<file path="src/rtl/delay_meas_pkg.sv">
// Shared types and defaults for the propagation-delay measurement controller.
// SYNC_STAGES is the depth of the optional dut_y synchronizer (DELAY_MEAS_SYNC_EN).
package delay_meas_pkg;

  typedef enum logic [2:0] {
    S_IDLE,
    S_PRESET,
    S_SETTLE,
    S_MEASURE,
    S_DONE
  } state_t;

  localparam int CNT_W_DEF   = 8;
  localparam int SETTLE_DEF  = 4;
  localparam int TIMEOUT_DEF = 200;
  localparam int SYNC_STAGES = 2;

endpackage

</file>
<file path="src/rtl/delay_meas_ctrl_sync2.sv">
// Two-flop synchronizer for the observed DUT output, synchronous active-high reset to 0.
module sync2 (
  input  logic clk,
  input  logic rst,
  input  logic d,
  output logic q
);

  logic meta;

  always_ff @(posedge clk) begin
    if (rst) begin
      meta <= 1'b0;
      q    <= 1'b0;
    end else begin
      meta <= d;
      q    <= meta;
    end
  end

endmodule

</file>
<file path="src/rtl/delay_meas_ctrl.sv">
// Propagation-delay measurement controller: preset, settle, launch, measure one DUT.
// Define DELAY_MEAS_SYNC_EN to synchronize dut_y; the added latency is subtracted from results.
module delay_meas_ctrl
  import delay_meas_pkg::*;
#(
  parameter int CNT_W   = CNT_W_DEF,
  parameter int SETTLE  = SETTLE_DEF,
  parameter int TIMEOUT = TIMEOUT_DEF
) (
  input  logic             C,
  input  logic             R,
  input  logic             start,
  input  logic             launch_edge,
  input  logic             dut_y,
  output logic             dut_a,
  output logic             busy,
  output logic             done,
  output logic [CNT_W-1:0] delay_cyc,
  output logic             timeout
);

  logic y_obs;

`ifdef DELAY_MEAS_SYNC_EN
  localparam int COMP = SYNC_STAGES;

  sync2 u_sync (
    .clk (C),
    .rst (R),
    .d   (dut_y),
    .q   (y_obs)
  );
`else
  localparam int COMP = 0;

  assign y_obs = dut_y;
`endif

  // Raw counter is wider than delay_cyc so TIMEOUT plus the synchronizer latency still fits.
  localparam int               RAW_W     = CNT_W + 2;
  localparam logic [RAW_W-1:0] RAW_LIMIT = RAW_W'(TIMEOUT + COMP);
  localparam logic [RAW_W-1:0] COMP_V    = RAW_W'(COMP);

  state_t           state;
  logic             edge_q;
  logic             ref_y;
  logic [7:0]       settle_cnt;
  logic [RAW_W-1:0] cnt;
  logic [RAW_W-1:0] raw_next;
  logic [CNT_W-1:0] comp_delay;

  assign raw_next   = cnt + RAW_W'(1);
  assign comp_delay = (raw_next > COMP_V) ? CNT_W'(raw_next - COMP_V) : '0;

  always_ff @(posedge C) begin
    if (R) begin
      state      <= S_IDLE;
      dut_a      <= 1'b0;
      busy       <= 1'b0;
      done       <= 1'b0;
      delay_cyc  <= '0;
      timeout    <= 1'b0;
      edge_q     <= 1'b0;
      ref_y      <= 1'b0;
      settle_cnt <= '0;
      cnt        <= '0;
    end else begin
      done <= 1'b0;
      case (state)
        S_IDLE: begin
          if (start) begin
            edge_q <= launch_edge;
            busy   <= 1'b1;
            state  <= S_PRESET;
          end
        end
        S_PRESET: begin
          dut_a      <= ~edge_q;
          settle_cnt <= 8'(SETTLE - 1);
          state      <= S_SETTLE;
        end
        S_SETTLE: begin
          if (settle_cnt == 8'd0) begin
            ref_y <= y_obs;
            dut_a <= edge_q;
            cnt   <= '0;
            state <= S_MEASURE;
          end else begin
            settle_cnt <= settle_cnt - 8'd1;
          end
        end
        S_MEASURE: begin
          // The limit is reached before cnt can grow past it, so it never wraps.
          if (y_obs != ref_y) begin
            delay_cyc <= comp_delay;
            timeout   <= 1'b0;
            done      <= 1'b1;
            state     <= S_DONE;
          end else if (raw_next == RAW_LIMIT) begin
            delay_cyc <= CNT_W'(TIMEOUT);
            timeout   <= 1'b1;
            done      <= 1'b1;
            state     <= S_DONE;
          end else begin
            cnt <= raw_next;
          end
        end
        S_DONE: begin
          busy  <= 1'b0;
          state <= S_IDLE;
        end
        default: state <= S_IDLE;
      endcase
    end
  end

endmodule
</file>
<file path="config.mk">
export PLATFORM = asap7
export DESIGN_NAME = delay_meas_ctrl
export DESIGN_NICKNAME = d
export VERILOG_FILES = /design/src/rtl/delay_meas_pkg.sv /design/src/rtl/delay_meas_ctrl_sync2.sv /design/src/rtl/delay_meas_ctrl.sv
export SDC_FILE = /design/constraint.sdc
export NUM_CORES = 1
export LEC_CHECK = 0
export BUFFER_PORTS_ARGS = -buffer_cell BUFx2_ASAP7_75t_R
export CAP_MARGIN = 20
export CELL_PAD_IN_SITES_DETAIL_PLACEMENT = 0
export CELL_PAD_IN_SITES_GLOBAL_PLACEMENT = 1
export CORE_ASPECT_RATIO = 0.9
export CORE_MARGIN = 1
export CORE_UTILIZATION = 42
export CORNER = BC
export CTS_BUF_LIST = BUFx4_ASAP7_75t_R BUFx8_ASAP7_75t_R
export CTS_CLUSTER_DIAMETER = 50
export CTS_CLUSTER_SIZE = 14
export DETAILED_ROUTE_END_ITERATION = 8
export PLACE_DENSITY_LB_ADDON = 0.15
export REMOVE_ABC_BUFFERS = 1
export SKIP_CTS_REPAIR_TIMING = 1
export SYNTH_ARGS = -nofsm -noshare
export SYNTH_HDL_FRONTEND = slang
export SYNTH_HIERARCHICAL = 1
export SYNTH_MINIMUM_KEEP_SIZE = 0
export SYNTH_SLANG_ARGS = --single-unit
</file>
<file path="constraint.sdc">
# times in ps, capacitances in fF
create_clock -name C -period 300 [get_ports C]
set_clock_uncertainty 5 [all_clocks]
set_input_delay 15 -clock C [delete_from_list [all_inputs] [get_ports C]]
set_output_delay 15 -clock C [all_outputs]
set_load 0.5 [all_outputs]
</file>
==> impl_results.md, run 1 <==
* Die Span Y at just under 10 um
* Status: complete, no violations
* Largest net degree at the start of global routing at 25
* Area post-placement at 29.28 um^2
* Reg clk slew, reported paths at about 17 ps
* Fmax at between 4 and 5 GHz
* Fin crit share at about 83%
* Util after Layout at between 40% and 50%
* Synth Area per Inst at about 0.12 um^2
* Most frequent cells in the layout: INVx1 (41), DFFHQNx1 (35), BUFx2 (18)
* Clock Latency Late Sink at between 40 and 50 ps
* CTS tree: built
* Crit path time final at ~250 ps
* Critical Path Fanout Max at 10
* Initial Util at around 44%
* Initial DRC Count at 35
* Final WL at between 400 and 500 um
* GR Util All Layers at 5.703%
* M4 wire length at 29 um
* Sequential element share of the synthesized area at 37.61%
* Via count at between 1,500 and 2,000
* Num rows at 27
* Share of cells above drive strength 1 at slightly above 30%
* Design area at ~30 um^2
* Setup violators final at 0
* Flop2flop setup slack at 50 ps
* Worst IR drop on VDD at 3962 uV
* DR vias/cell at around 6.3
* I/O Buffers at 16
* Kind of critical path: register to register
* Max-slew headroom at 67.22%
* Synth Register Bits at 35
* RePlAce Congestion at around 0.53
* RSZ-0062 raised after global routing: false
* Commonest non-fill, non-tap cell in the layout: INVx1
* First-pass GRT wire length at ~730 um
* Tightest Pin Transition at approximately 100 ps
* Synth Warn # at 32
* Synth unique cells at 30
* CTS root buf: BUFx4
* Post-Syn Area at roughly 27 um^2
* Drt first pass iters at 6
* M3 wire length at about 190 um
* Count of final hold-check violations at 0
* Final HPWL DP at 328.7 um
* Post-synth top area cell: DFFHQNx1
* Max-slew violations at 0
* Power density over cell area at around 22,000 nW/um^2
* CP Data Required Time at 325 ps
* Max Cap Viol at 0
* H-tree Lvls at 2
* Pleak at ~0.019 uW
* Layout net count at 242
* Clock buffer count from CTS at 5
* Clock Sinks at 35
* Clock buffer depth at 2
* Synthesis-to-finish area growth at 10.96%
* Syn Inst Count at between 200 and 250
* # IOs at 17
* Residual DRC count at 0
* Main area contributors after synthesis: DFFHQNx1 (38%), INVx1 (6.6%), OA21x2 (4.5%), AO21x1 (3.9%), NOR2x1 (3.9%)
* CP Capture Type: register
* M2 wire length at between 200 and 250 um
* Drt wl/cell at between 1.5 and 2 um
* Core area at just over 60 um^2
* Top-area cell type share of the netlist area at 37.61%
* Worst setup SP type: register
* HP Class: primary input to register
* Die area at about 100 um^2
* Total Power at between 600 and 700 uW
* Antenna Nets Post-Route at 0
* Ant. Diodes at 0
* GR Overflow Total at 0
* Setup TNS at 0 ps
* Die width at 10.47 um
* Vias in the first global route at 1,595
* Arrival time worst endpoint at around 270 ps
## cell usage after synthesis (all sizes together)
| cell | count |
|---|---|
| OR5 | 4 |
| DFFHQN | 35 |
| AND2 | 9 |
| OA21 | 12 |
| NAND2 | 9 |
| AO221 | 3 |
| AOI211 | 3 |
| XOR2 | 4 |
| OR2 | 6 |
| AND5 | 2 |
| XNOR2 | 4 |
| AND4 | 2 |
| AND3 | 9 |
| OA211 | 6 |
| AOI21 | 6 |
| INV | 41 |
| OR4 | 3 |
| NOR2 | 12 |
| OAI21 | 5 |
| BUF | 8 |
| AO32 | 10 |
| NAND3 | 3 |
| OR3 | 10 |
| AO21 | 12 |
## state kept, by name (all words and copies together) (netlist names)
signal and flops:
delay_cyc 8, busy 1, dut_a 1, ref_y 1
cnt 10, done 1, state 3, edge_q 1
timeout 1, settle_cnt 8
## through the flow
step / hold WS [ps] / worst slack [ps] / instances
final: 2.599 / 50.29 / 292
after CTS: -9.994 / 52.01 / 290
after floorplan: 4.734 / 63.82 / 210
after global routing: 1.526 / 44.38 / 292
after detailed placement: 34.75 / 51.41 / 282
after global placement: 35.07 / 52.31 / 282
## where the power goes
part / internal [uW] / total [uW] / switching (uW)
clock network: 43.2 / 106 / 62.4
registers: 222 / 255 / 33.1
logic: 144 / 287 / 143
## cells by family (layout without fill, tap and decap cells)
family | Yosys count | in the layout | synth area share [%]
compound gates | 57 | 57 | 23.64
xor+xnor | 8 | 8 | 4.729
buf+inv | 49 | 69 | 9.457
flops | 35 | 35 | 37.61
simple gates | 69 | 69 | 24.56
## worst max-delay path: stages, from the launching register on
cell      delay (ps)
DFFHQNx1          53
OR3x1             47
OR3x4             44
NOR2x1            15
XNOR2x2           28
OR5x1             34
AOI21x1           10
## path summary, 6_finish.rpt
check	start	endpoint	depth (start not counted)
worst min-delay path	R	cnt[9]$_SDFFE_PP0P_	3
worst max register to register	cnt[0]$_SDFFE_PP0P_	cnt[6]$_SDFFE_PP0P_	6
worst min register to register	dut_a$_SDFFE_PP0P_	dut_a$_SDFFE_PP0P_	1
worst max-delay path	cnt[0]$_SDFFE_PP0P_	cnt[6]$_SDFFE_PP0P_	6
## area by class of cell
type                    instances  area (um^2)
fillers                       333        31.30
multi-input cells             134        14.36
clock inverters                 3       0.1750
clock buffers                   5       0.5103
repair buffers                 20        1.487
flip-flops and latches         35        10.21
well taps                      54        1.575
inverters                      41        1.793
## per-layer routing
layer | vias to the layer above | part of all wire [%] | track usage [%]
M1 | 784 | - | -
M2 | 965 | 50 | 14.70
M3 | 72 | 41 | 9.490
M4 | 11 | 6.3 | 2.114
M5 | 0 | 2.0 | 1.646
M6 | 0 | 0 | 0
M7 | - | 0 | 0
(Power assumes the default switching activity.)
==> run 2: changes to the inputs <==
--- a/config.mk
+++ b/config.mk
@@ -5,6 +5,7 @@
 export SDC_FILE = /design/constraint.sdc
 export NUM_CORES = 1
 export LEC_CHECK = 0
+export ABC_AREA = 1
 export BUFFER_PORTS_ARGS = -buffer_cell BUFx2_ASAP7_75t_R
 export CAP_MARGIN = 20
 export CELL_PAD_IN_SITES_DETAIL_PLACEMENT = 0
==> constraint.sdc (replaced) <==
# times in ps, capacitances in fF
create_clock -name C -period 240 [get_ports C]
set_clock_uncertainty 5 [all_clocks]
set_input_delay 12 -clock C [delete_from_list [all_inputs] [get_ports C]]
set_output_delay 12 -clock C [all_outputs]
set_load 0.5 [all_outputs]
==> impl_results.md, run 2 <==
* Status: complete, no violations (unchanged)
* Main area contributors after synthesis: DFFHQNx1 (32%), OAI21x1 (7.7%), INVx1 (7.4%), NAND2x1 (7.2%), NOR2x2 (6.4%) (was DFFHQNx1 (38%), INVx1 (6.6%), OA21x2 (4.5%), AO21x1 (3.9%), NOR2x1 (3.9%))
* R2r startpoint: cnt[0]$_SDFFE_PP0P_ (unchanged)
* Pleak at 0.02315 uW (was 0.01860 uW)
* Arrival time worst endpoint at 263 ps (was 275 ps)
* Hold endpoint: busy$_SDFFE_PP0P_ (was cnt[9]$_SDFFE_PP0P_)
* Hold Startpoint: start (was R)
* Final HPWL DP at 402.3 um (was 328.7 um)
* # IOs at 17 (unchanged)
* Critical Path Fanout Max at 20 (was 10)
* DR vias/cell at 5.580 (was 6.274)
* RSZ-0062 raised after global routing: true (was false)
* Cells after DPL at 341 (was 282)
* CP Data Required Time at 269 ps (was 325 ps)
* H-tree Lvls at 2 (unchanged)
* Clock Sinks at 35 (unchanged)
* GR Util All Layers at 5.886% (was 5.703%)
* Worst hold slack at 5.226 ps (was 2.599 ps)
* Crit path largest cell delay at 46 ps (was 53 ps)
* GR Overflow Total at 0 (unchanged)
* Die area at 114.3 um^2 (was 100.8 um^2)
* Crit path time final at 233.9 ps (was 249.7 ps)
* WP depth at 12 (was 6)
* Most used cell, CP: NOR2x2
* Residual DRC count at 0 (unchanged)
* Die width at 11.16 um (was 10.47 um)
* Buf/Inv on CP at 2 (was 0)
* HP Class: primary input to register (unchanged)
* Drt wl/cell at 1.434 um (was 1.572 um)
* Synth Warn # at 32 (unchanged)
* Die Span Y at 10.24 um (was 9.625 um)
* Sequential Area at 10.21 um^2 (unchanged)
* Final non-filler cell total at 357 (was 292)
* Final WL at 512 um (was 459 um)
* Syn Inst Count at 259 (was 218)
* Fmax at 4.275 GHz (was 4.005 GHz)
* Main synth FF type: DFFHQNx1 (unchanged)
* Clock buffer count from CTS at 5 (unchanged)
* Num rows at 30 (was 27)
* Most frequent cells in the layout: INVx1 (53), DFFHQNx1 (35), NAND2x1 (26), BUFx2 (24), OAI21x1 (21) (was INVx1 (41), DFFHQNx1 (35), BUFx2 (18))
* Post-Syn Area at 31.71 um^2 (was 27.13 um^2)
* Antenna Nets Post-Route at 0 (unchanged)
* Reg clk slew, reported paths at 17 ps (about the same)
* Clock Latency Late Sink at 42 ps (was 41 ps)
* Crit-path cells: NOR2x2 > NAND2x2 > NOR2x2 > INVx2 > NAND2x2 > NOR2x1 > NAND2x1 > OAI21x1 > AOI21x1 > BUFx6f > AND2x2 > NOR2x2 (was OR3x1 > OR3x4 > NOR2x1 > XNOR2x2 > OR5x1 > AOI21x1)
* Drt first pass iters at 3 (was 6)
* Synth unique cells at 27 (was 30)
* R2R cell count at 12 (was 6)
* Core area at 73.92 um^2 (was 61.41 um^2)
* Worst setup SP type: register (unchanged)
* Share of cells above drive strength 1 at 36.03% (was 31.09%)
* Largest Register: cnt (unchanged)
* I/O Buffers at 16 (unchanged)
* Ant. Diodes at 0 (unchanged)
* Sequential element share of the synthesized area at 32.18% (was 37.61%)
* Top-area cell type share of the netlist area at 32.18% (was 37.61%)
* Vias in the first global route at 1,859 (was 1,595)
* Clock buffer depth at 2 (unchanged)
* Top-count cell post-synth: INVx1 (unchanged)
* Setup violators final at 0 (unchanged)
* Layout fillers at 407 (was 333)
* Power density over cell area at 33,640 nW/um^2 (was 21,510 nW/um^2)
* Worst IR drop on VDD at 5947 uV (was 3962 uV)
* Max-slew violations at 0 (unchanged)
* Layout net count at 301 (was 242)
* Count of final hold-check violations at 0 (unchanged)
* Slowest CP cell: DFFHQNx1 (unchanged)
* Post-synth top area cell: DFFHQNx1 (unchanged)
* CTS tree: built (unchanged)
* Multi-input logic area at 18.56 um^2 (was 14.36 um^2)
* Kind of critical path: register to register (unchanged)
* CP Capture Type: register (unchanged)
* Commonest non-fill, non-tap cell in the layout: INVx1 (unchanged)
* FF-to-FF End: cnt[9]$_SDFFE_PP0P_ (was cnt[6]$_SDFFE_PP0P_)
* Max reg flops at 10 (unchanged)
* Synth Area per Inst at 0.1224 um^2 (was 0.1245 um^2)
* Top delay family on crit path: simple AND/OR/NAND/NOR gates (unchanged)
* Initial DRC Count at 27 (was 35)
* First-pass GRT wire length at 852 um (was 730 um)
* Tightest Pin Transition at 62.53 ps (was 104.9 ps)
* CTS root buf: BUFx4 (unchanged)
* Flop2flop setup slack at 6 ps (was 50 ps)
* Initial Util at 42.90% (was 44.18%)
* Fin crit share at 97.47% (was 83.24%)
* Synthesis-to-finish area growth at 15.35% (was 10.96%)
* Biggest regs: cnt (10), delay_cyc (8), settle_cnt (8) (unchanged)
* Max-slew headroom at 80.46% (was 67.22%)
* FFs w/ async S/R, synth at 0% (unchanged)
* Max Cap Viol at 0 (unchanged)
* Hold depth at 4 (was 3)
* Via count at 1,992 (was 1,832)
* Most frequent cells after synthesis: INVx1 (54), DFFHQNx1 (35), NAND2x1 (26), OAI21x1 (21) (was INVx1 (41), DFFHQNx1 (35), AO21x1 (12), NOR2x1 (12), OA21x2 (12))
* Largest net degree at the start of global routing at 21 (was 25)
* RePlAce Congestion at 0.5498 (was 0.5279)
* Synth Register Bits at 35 (unchanged)
[run 2: cell count changes after synthesis, sizes merged, moves of 4 or more]
cell | previous run | this run
AND2 | 9 | 23
XOR2 | 4 | 8
AO21 | 12 | 7
OR2 | 6 | 0
AO32 | 10 | 0
OR3 | 10 | 0
NAND2 | 9 | 29
OR5 | 4 | 0
OAI21 | 5 | 21
OA211 | 6 | 2
NOR2 | 12 | 30
OAI22 | 0 | 5
INV | 41 | 55
[run 2: logic make-up after synthesis]
family | count (synthesis) | share of synthesized area, %
XOR/XNOR | 9 | 4.598
AND/OR/NAND/NOR | 97 | 32.87
AO/OA/AOI/OAI | 57 | 20.87
flip-flops | 35 | 32.18
buffers and inverters | 61 | 9.471
[run 2: how the worst max path moves through the flow]
stage / start / to / slack [ps]
2_1_floorplan: cnt[0]$_SDFFE_PP0P_ / cnt[2]$_SDFFE_PP0P_ / -24
3_5_place_dp: cnt[2]$_SDFFE_PP0P_ / cnt[2]$_SDFFE_PP0P_ / 8
5_1_grt: cnt[1]$_SDFFE_PP0P_ / cnt[9]$_SDFFE_PP0P_ / -0.2
6_report: cnt[0]$_SDFFE_PP0P_ / cnt[9]$_SDFFE_PP0P_ / 6
3_3_place_gp: cnt[2]$_SDFFE_PP0P_ / cnt[9]$_SDFFE_PP0P_ / 11
4_1_cts: cnt[2]$_SDFFE_PP0P_ / cnt[9]$_SDFFE_PP0P_ / 12
[run 2: worst reg2reg max path: stages (launching register included)]
cell and delay, ps:
DFFHQNx1 46, NOR2x2 21, NAND2x2 16, NOR2x2 14
INVx2 9, NAND2x2 8, NOR2x1 10, NAND2x1 8
OAI21x1 16, AOI21x1 11, BUFx6f 22, AND2x2 34
NOR2x2 7
[run 2: per-layer routing]
layer	up-vias	global-route usage, %	wire length [um]
M1	872	-	-
M2	1056	14.67	256
M3	52	10.51	217
M4	12	1.812	25
M5	0	1.678	13
M6	0	0	0
M7	-	0	0
[run 2: layout make-up]
cell class | instances | share of cell area (%)
Clock inverter | 1 | 0.1594
Clock buffer | 7 | 1.953
Timing Repair Buffer | 36 | 7.812
Inverter | 55 | 6.656
Tap cell | 60 | 4.783
Multi-Input combinational cell | 163 | 50.74
Sequential cell | 35 | 27.90
[run 2: power by group]
| group | internal, uW | total, uW | switching (uW) |
|---|---|---|---|
| clock network | 70.8 | 146 | 75.3 |
| logic | 300 | 696 | 396 |
| registers | 335 | 389 | 53.9 |
[run 2: metrics by stage]
stage | worst slack (ps) | power (uW) | instance area (um^2) | setup TNS (ps) | utilization, %
6_report | 6.066 | 1231 | 36.58 | 0 | 49.49
5_1_grt | -0.1992 | 1275 | 36.58 | -0.1992 | 49.49
3_5_place_dp | 7.658 | 1089 | 35.15 | 0 | 47.55
4_1_cts | 11.55 | 1231 | 35.93 | 0 | 48.60
3_3_place_gp | 10.64 | 1091 | 35.15 | 0 | 47.55
2_1_floorplan | -23.72 | 992.8 | 31.13 | -214.2 | -
==> run 3: changes to the inputs <==
--- a/config.mk
+++ b/config.mk
@@ -6,12 +6,11 @@
 export NUM_CORES = 1
 export LEC_CHECK = 0
 export ABC_AREA = 1
-export BUFFER_PORTS_ARGS = -buffer_cell BUFx2_ASAP7_75t_R
+export BUFFER_PORTS_ARGS = -buffer_cell BUFx4_ASAP7_75t_R
 export CAP_MARGIN = 20
 export CELL_PAD_IN_SITES_DETAIL_PLACEMENT = 0
 export CELL_PAD_IN_SITES_GLOBAL_PLACEMENT = 1
 export CORE_ASPECT_RATIO = 0.9
-export CORE_MARGIN = 1
 export CORE_UTILIZATION = 42
 export CORNER = BC
 export CTS_BUF_LIST = BUFx4_ASAP7_75t_R BUFx8_ASAP7_75t_R
@@ -23,6 +22,4 @@
 export SKIP_CTS_REPAIR_TIMING = 1
 export SYNTH_ARGS = -nofsm -noshare
 export SYNTH_HDL_FRONTEND = slang
-export SYNTH_HIERARCHICAL = 1
-export SYNTH_MINIMUM_KEEP_SIZE = 0
 export SYNTH_SLANG_ARGS = --single-unit
==> impl_results.md, run 3 <==
* Status: complete, no violations (unchanged)
* NetSw at 522.5 uW (was 524.9 uW)
* Synth Register Bits at 35 (unchanged)
* Main area contributors after synthesis: DFFHQNx1 (32%), OAI21x1 (7.7%), INVx1 (7.4%), NAND2x1 (7.2%), NOR2x2 (6.4%) (unchanged)
* Synthesis-to-finish area growth at 15.86% (was 15.35%)
* Top-area cell type share of the netlist area at 32.18% (unchanged)
* Clock buffer count from CTS at 5 (unchanged)
* Sequential element share of the synthesized area at 32.18% (unchanged)
* Via count at 1,990 (was 1,992)
* Critical Path Fanout Max at 11 (was 20)
* Commonest non-fill, non-tap cell in the layout: INVx1 (unchanged)
* Reg power frac at 31.7% (was 31.6%)
* Util after Layout at 49.70% (was 49.49%)
* Die Span Y at 10.24 um (unchanged)
* Antenna Nets Post-Route at 0 (unchanged)
* Setup violators final at 0 (unchanged)
* Die width at 11.16 um (unchanged)
* Post-Place Setup Slack at 6.168 ps (was 7.658 ps)
* Ant. Diodes at 0 (unchanged)
* GR Util All Layers at 5.998% (was 5.886%)
* Main synth FF type: DFFHQNx1 (unchanged)
* Clock buffer depth at 2 (unchanged)
* Worst setup SP type: register (unchanged)
* Share of cells above drive strength 1 at 35.03% (was 36.03%)
* Max-slew headroom at 76.35% (was 80.46%)
* Layout net count at 299 (was 301)
* Biggest regs: cnt (10), delay_cyc (8), settle_cnt (8) (unchanged)
* FFs w/ async S/R, synth at 0% (unchanged)
* Vias in the first global route at 1,900 (was 1,859)
* Most frequent cells in the layout: INVx1 (54), DFFHQNx1 (35), NAND2x1 (26), BUFx4 (22), OAI21x1 (21) (was INVx1 (53), DFFHQNx1 (35), NAND2x1 (26), BUFx2 (24), OAI21x1 (21))
* DR vias/cell at 5.621 (was 5.580)
* P_int at 701.5 uW (was 705.8 uW)
* CP Capture Type: register (unchanged)
* Synth Area per Inst at 0.1224 um^2 (unchanged)
* CP Data Required Time at 270 ps (was 269 ps)
* GR Overflow Total at 0 (unchanged)
* Fmax at 4.343 GHz (was 4.275 GHz)
* Sw frac at 42.69% (was 42.65%)
* Initial DRC Count at 18 (was 27)
* Final HPWL DP at 407.6 um (was 402.3 um)
* Syn Inst Count at 259 (unchanged)
* Worst IR drop on VDD at 6390 uV (was 5947 uV)
* Flop2flop setup slack at 10 ps (was 6 ps)
* Reg clk slew, reported paths at 17 ps (about the same)
* First-pass GRT wire length at 860 um (was 852 um)
* Clock power frac at 11.2% (was 11.9%)
* Top delay family on crit path: simple AND/OR/NAND/NOR gates (unchanged)
* Max-slew violations at 0 (unchanged)
* Layout fillers at 405 (was 407)
* Pleak at 0.02347 uW (was 0.02315 uW)
* I/O Buffers at 16 (unchanged)
* Tightest Pin Transition at 75.67 ps (was 62.53 ps)
* Final worst slack at 9.733 ps (was 6.066 ps)
* Residual DRC count at 0 (unchanged)
* Crit-path cells: INVx1 > NAND2x2 > NOR2x2 > INVx2 > NAND2x2 > NOR2x1 > NAND2x1 > OAI21x1 > AOI21x1 > BUFx3 > AND2x2 > NOR2x2 (was NOR2x2 > NAND2x2 > NOR2x2 > INVx2 > NAND2x2 > NOR2x1 > NAND2x1 > OAI21x1 > AOI21x1 > BUFx6f > AND2x2 > NOR2x2)
* Crit path time final at 230.3 ps (was 233.9 ps)
* Core area at 73.92 um^2 (unchanged)
* Post-synth top area cell: DFFHQNx1 (unchanged)
* Most frequent cells after synthesis: INVx1 (54), DFFHQNx1 (35), NAND2x1 (26), OAI21x1 (21) (unchanged)
* Crit path largest cell delay at 49 ps (was 46 ps)
* Max reg flops at 10 (unchanged)
* Top-count cell post-synth: INVx1 (unchanged)
* Die area at 114.3 um^2 (unchanged)
* Total Power at 1224 uW (was 1231 uW)
* Initial Util at 42.90% (unchanged)
* RSZ-0062 raised after global routing: false (was true)
* Comb pwr share at 57.1% (was 56.5%)
* Count of final hold-check violations at 0 (unchanged)
* Buf/Inv on CP at 3 (was 2)
* Final WL at 523 um (was 512 um)
* Post-Syn Area at 31.71 um^2 (unchanged)
* Synth Warn # at 1 (was 32)
* Clock Sinks at 35 (unchanged)
* Slowest CP cell: DFFHQNx1 (unchanged)
* Num rows at 30 (unchanged)
* # IOs at 17 (unchanged)
* Arrival time worst endpoint at 261 ps (was 263 ps)
* Fin crit share at 95.94% (was 97.47%)
* H-tree Lvls at 2 (unchanged)
* Worst hold slack at 2.048 ps (was 5.226 ps)
* Max Cap Viol at 0 (unchanged)
* Clock Latency Late Sink at 41 ps (was 42 ps)
* Largest net degree at the start of global routing at 20 (was 21)
* CTS root buf: BUFx4 (unchanged)
* Drt wl/cell at 1.477 um (was 1.434 um)
* Kind of critical path: register to register (unchanged)
* CTS tree: built (unchanged)
* HP Class: primary input to register (unchanged)
* Largest Register: cnt (unchanged)
* Synth unique cells at 27 (unchanged)
* RePlAce Congestion at 0.5573 (was 0.5498)
* Drt first pass iters at 3 (unchanged)
* Power density over cell area at 33,310 nW/um^2 (was 33,640 nW/um^2)
## run 3: cell counts after synthesis
No cell type changed its count.
## run 3: worst reg2reg max path: stages (launching register included)
cell and delay, ps:
DFFHQNx1 49, INVx1 19, NAND2x2 16, NOR2x2 14, INVx2 9, NAND2x2 8
NOR2x1 10, NAND2x1 8, OAI21x1 16, AOI21x1 12, BUFx3 26, AND2x2 25
NOR2x2 7
## run 3: path summary, 6_finish.rpt
check	from	endpoint	cells after the start
max	cnt[2]$_SDFFE_PP0P_	cnt[2]$_SDFFE_PP0P_	12
min reg2reg	delay_cyc[0]$_SDFFE_PP0P_	delay_cyc[0]$_SDFFE_PP0P_	1
max reg2reg	cnt[2]$_SDFFE_PP0P_	cnt[2]$_SDFFE_PP0P_	12
min	launch_edge	edge_q$_SDFFE_PP0P_	3
## run 3: metrics by stage
step | cell area [um^2] | setup TNS, ps | instances
after global placement | 35.62 | 0 | 341
after floorplan | 31.13 | -214.2 | 253
final | 36.74 | 0 | 354
after CTS | 36.30 | 0 | 348
after global routing | 36.74 | 0 | 354
after detailed placement | 35.62 | 0 | 341
## run 3: per-layer routing
metal | up-vias | wire [um] | track usage, %
M7 | - | 0 | 0
M6 | 0 | 0 | 0
M5 | 0 | 13 | 1.564
M4 | 12 | 28 | 2.168
M3 | 51 | 230 | 10.79
M2 | 1061 | 251 | 14.67
M1 | 866 | - | -
## run 3: area by class of cell
cell class	instances	area, um^2	area share, %
Timing Repair Buffer	34	3.178	8.651
Sequential cell	35	10.21	27.78
Tap cell	60	1.750	4.762
Multi-Input combinational cell	163	18.50	50.36
Clock buffer	6	0.6124	1.667
Inverter	55	2.420	6.587
Clock inverter	1	0.07290	0.1984
## run 3: logic make-up (layout without fill, tap and decap cells)
family / after synthesis / in the layout / share of synthesized area [%]
buf+inv: 61 / 96 / 9.471
xor+xnor: 9 / 9 / 4.598
flops: 35 / 35 / 32.18
simple gates: 97 / 97 / 32.87
compound gates: 57 / 57 / 20.87
## run 3: power groups by stage
stage / sequential (uW) / combinational (uW) / clock, uW
floorplan: 407 / 586 / 0
global placement: 397 / 699 / 0
detailed placement: 397 / 701 / 0
CTS: 388 / 703 / 141
global route: 393 / 733 / 147
finish: 388 / 699 / 137
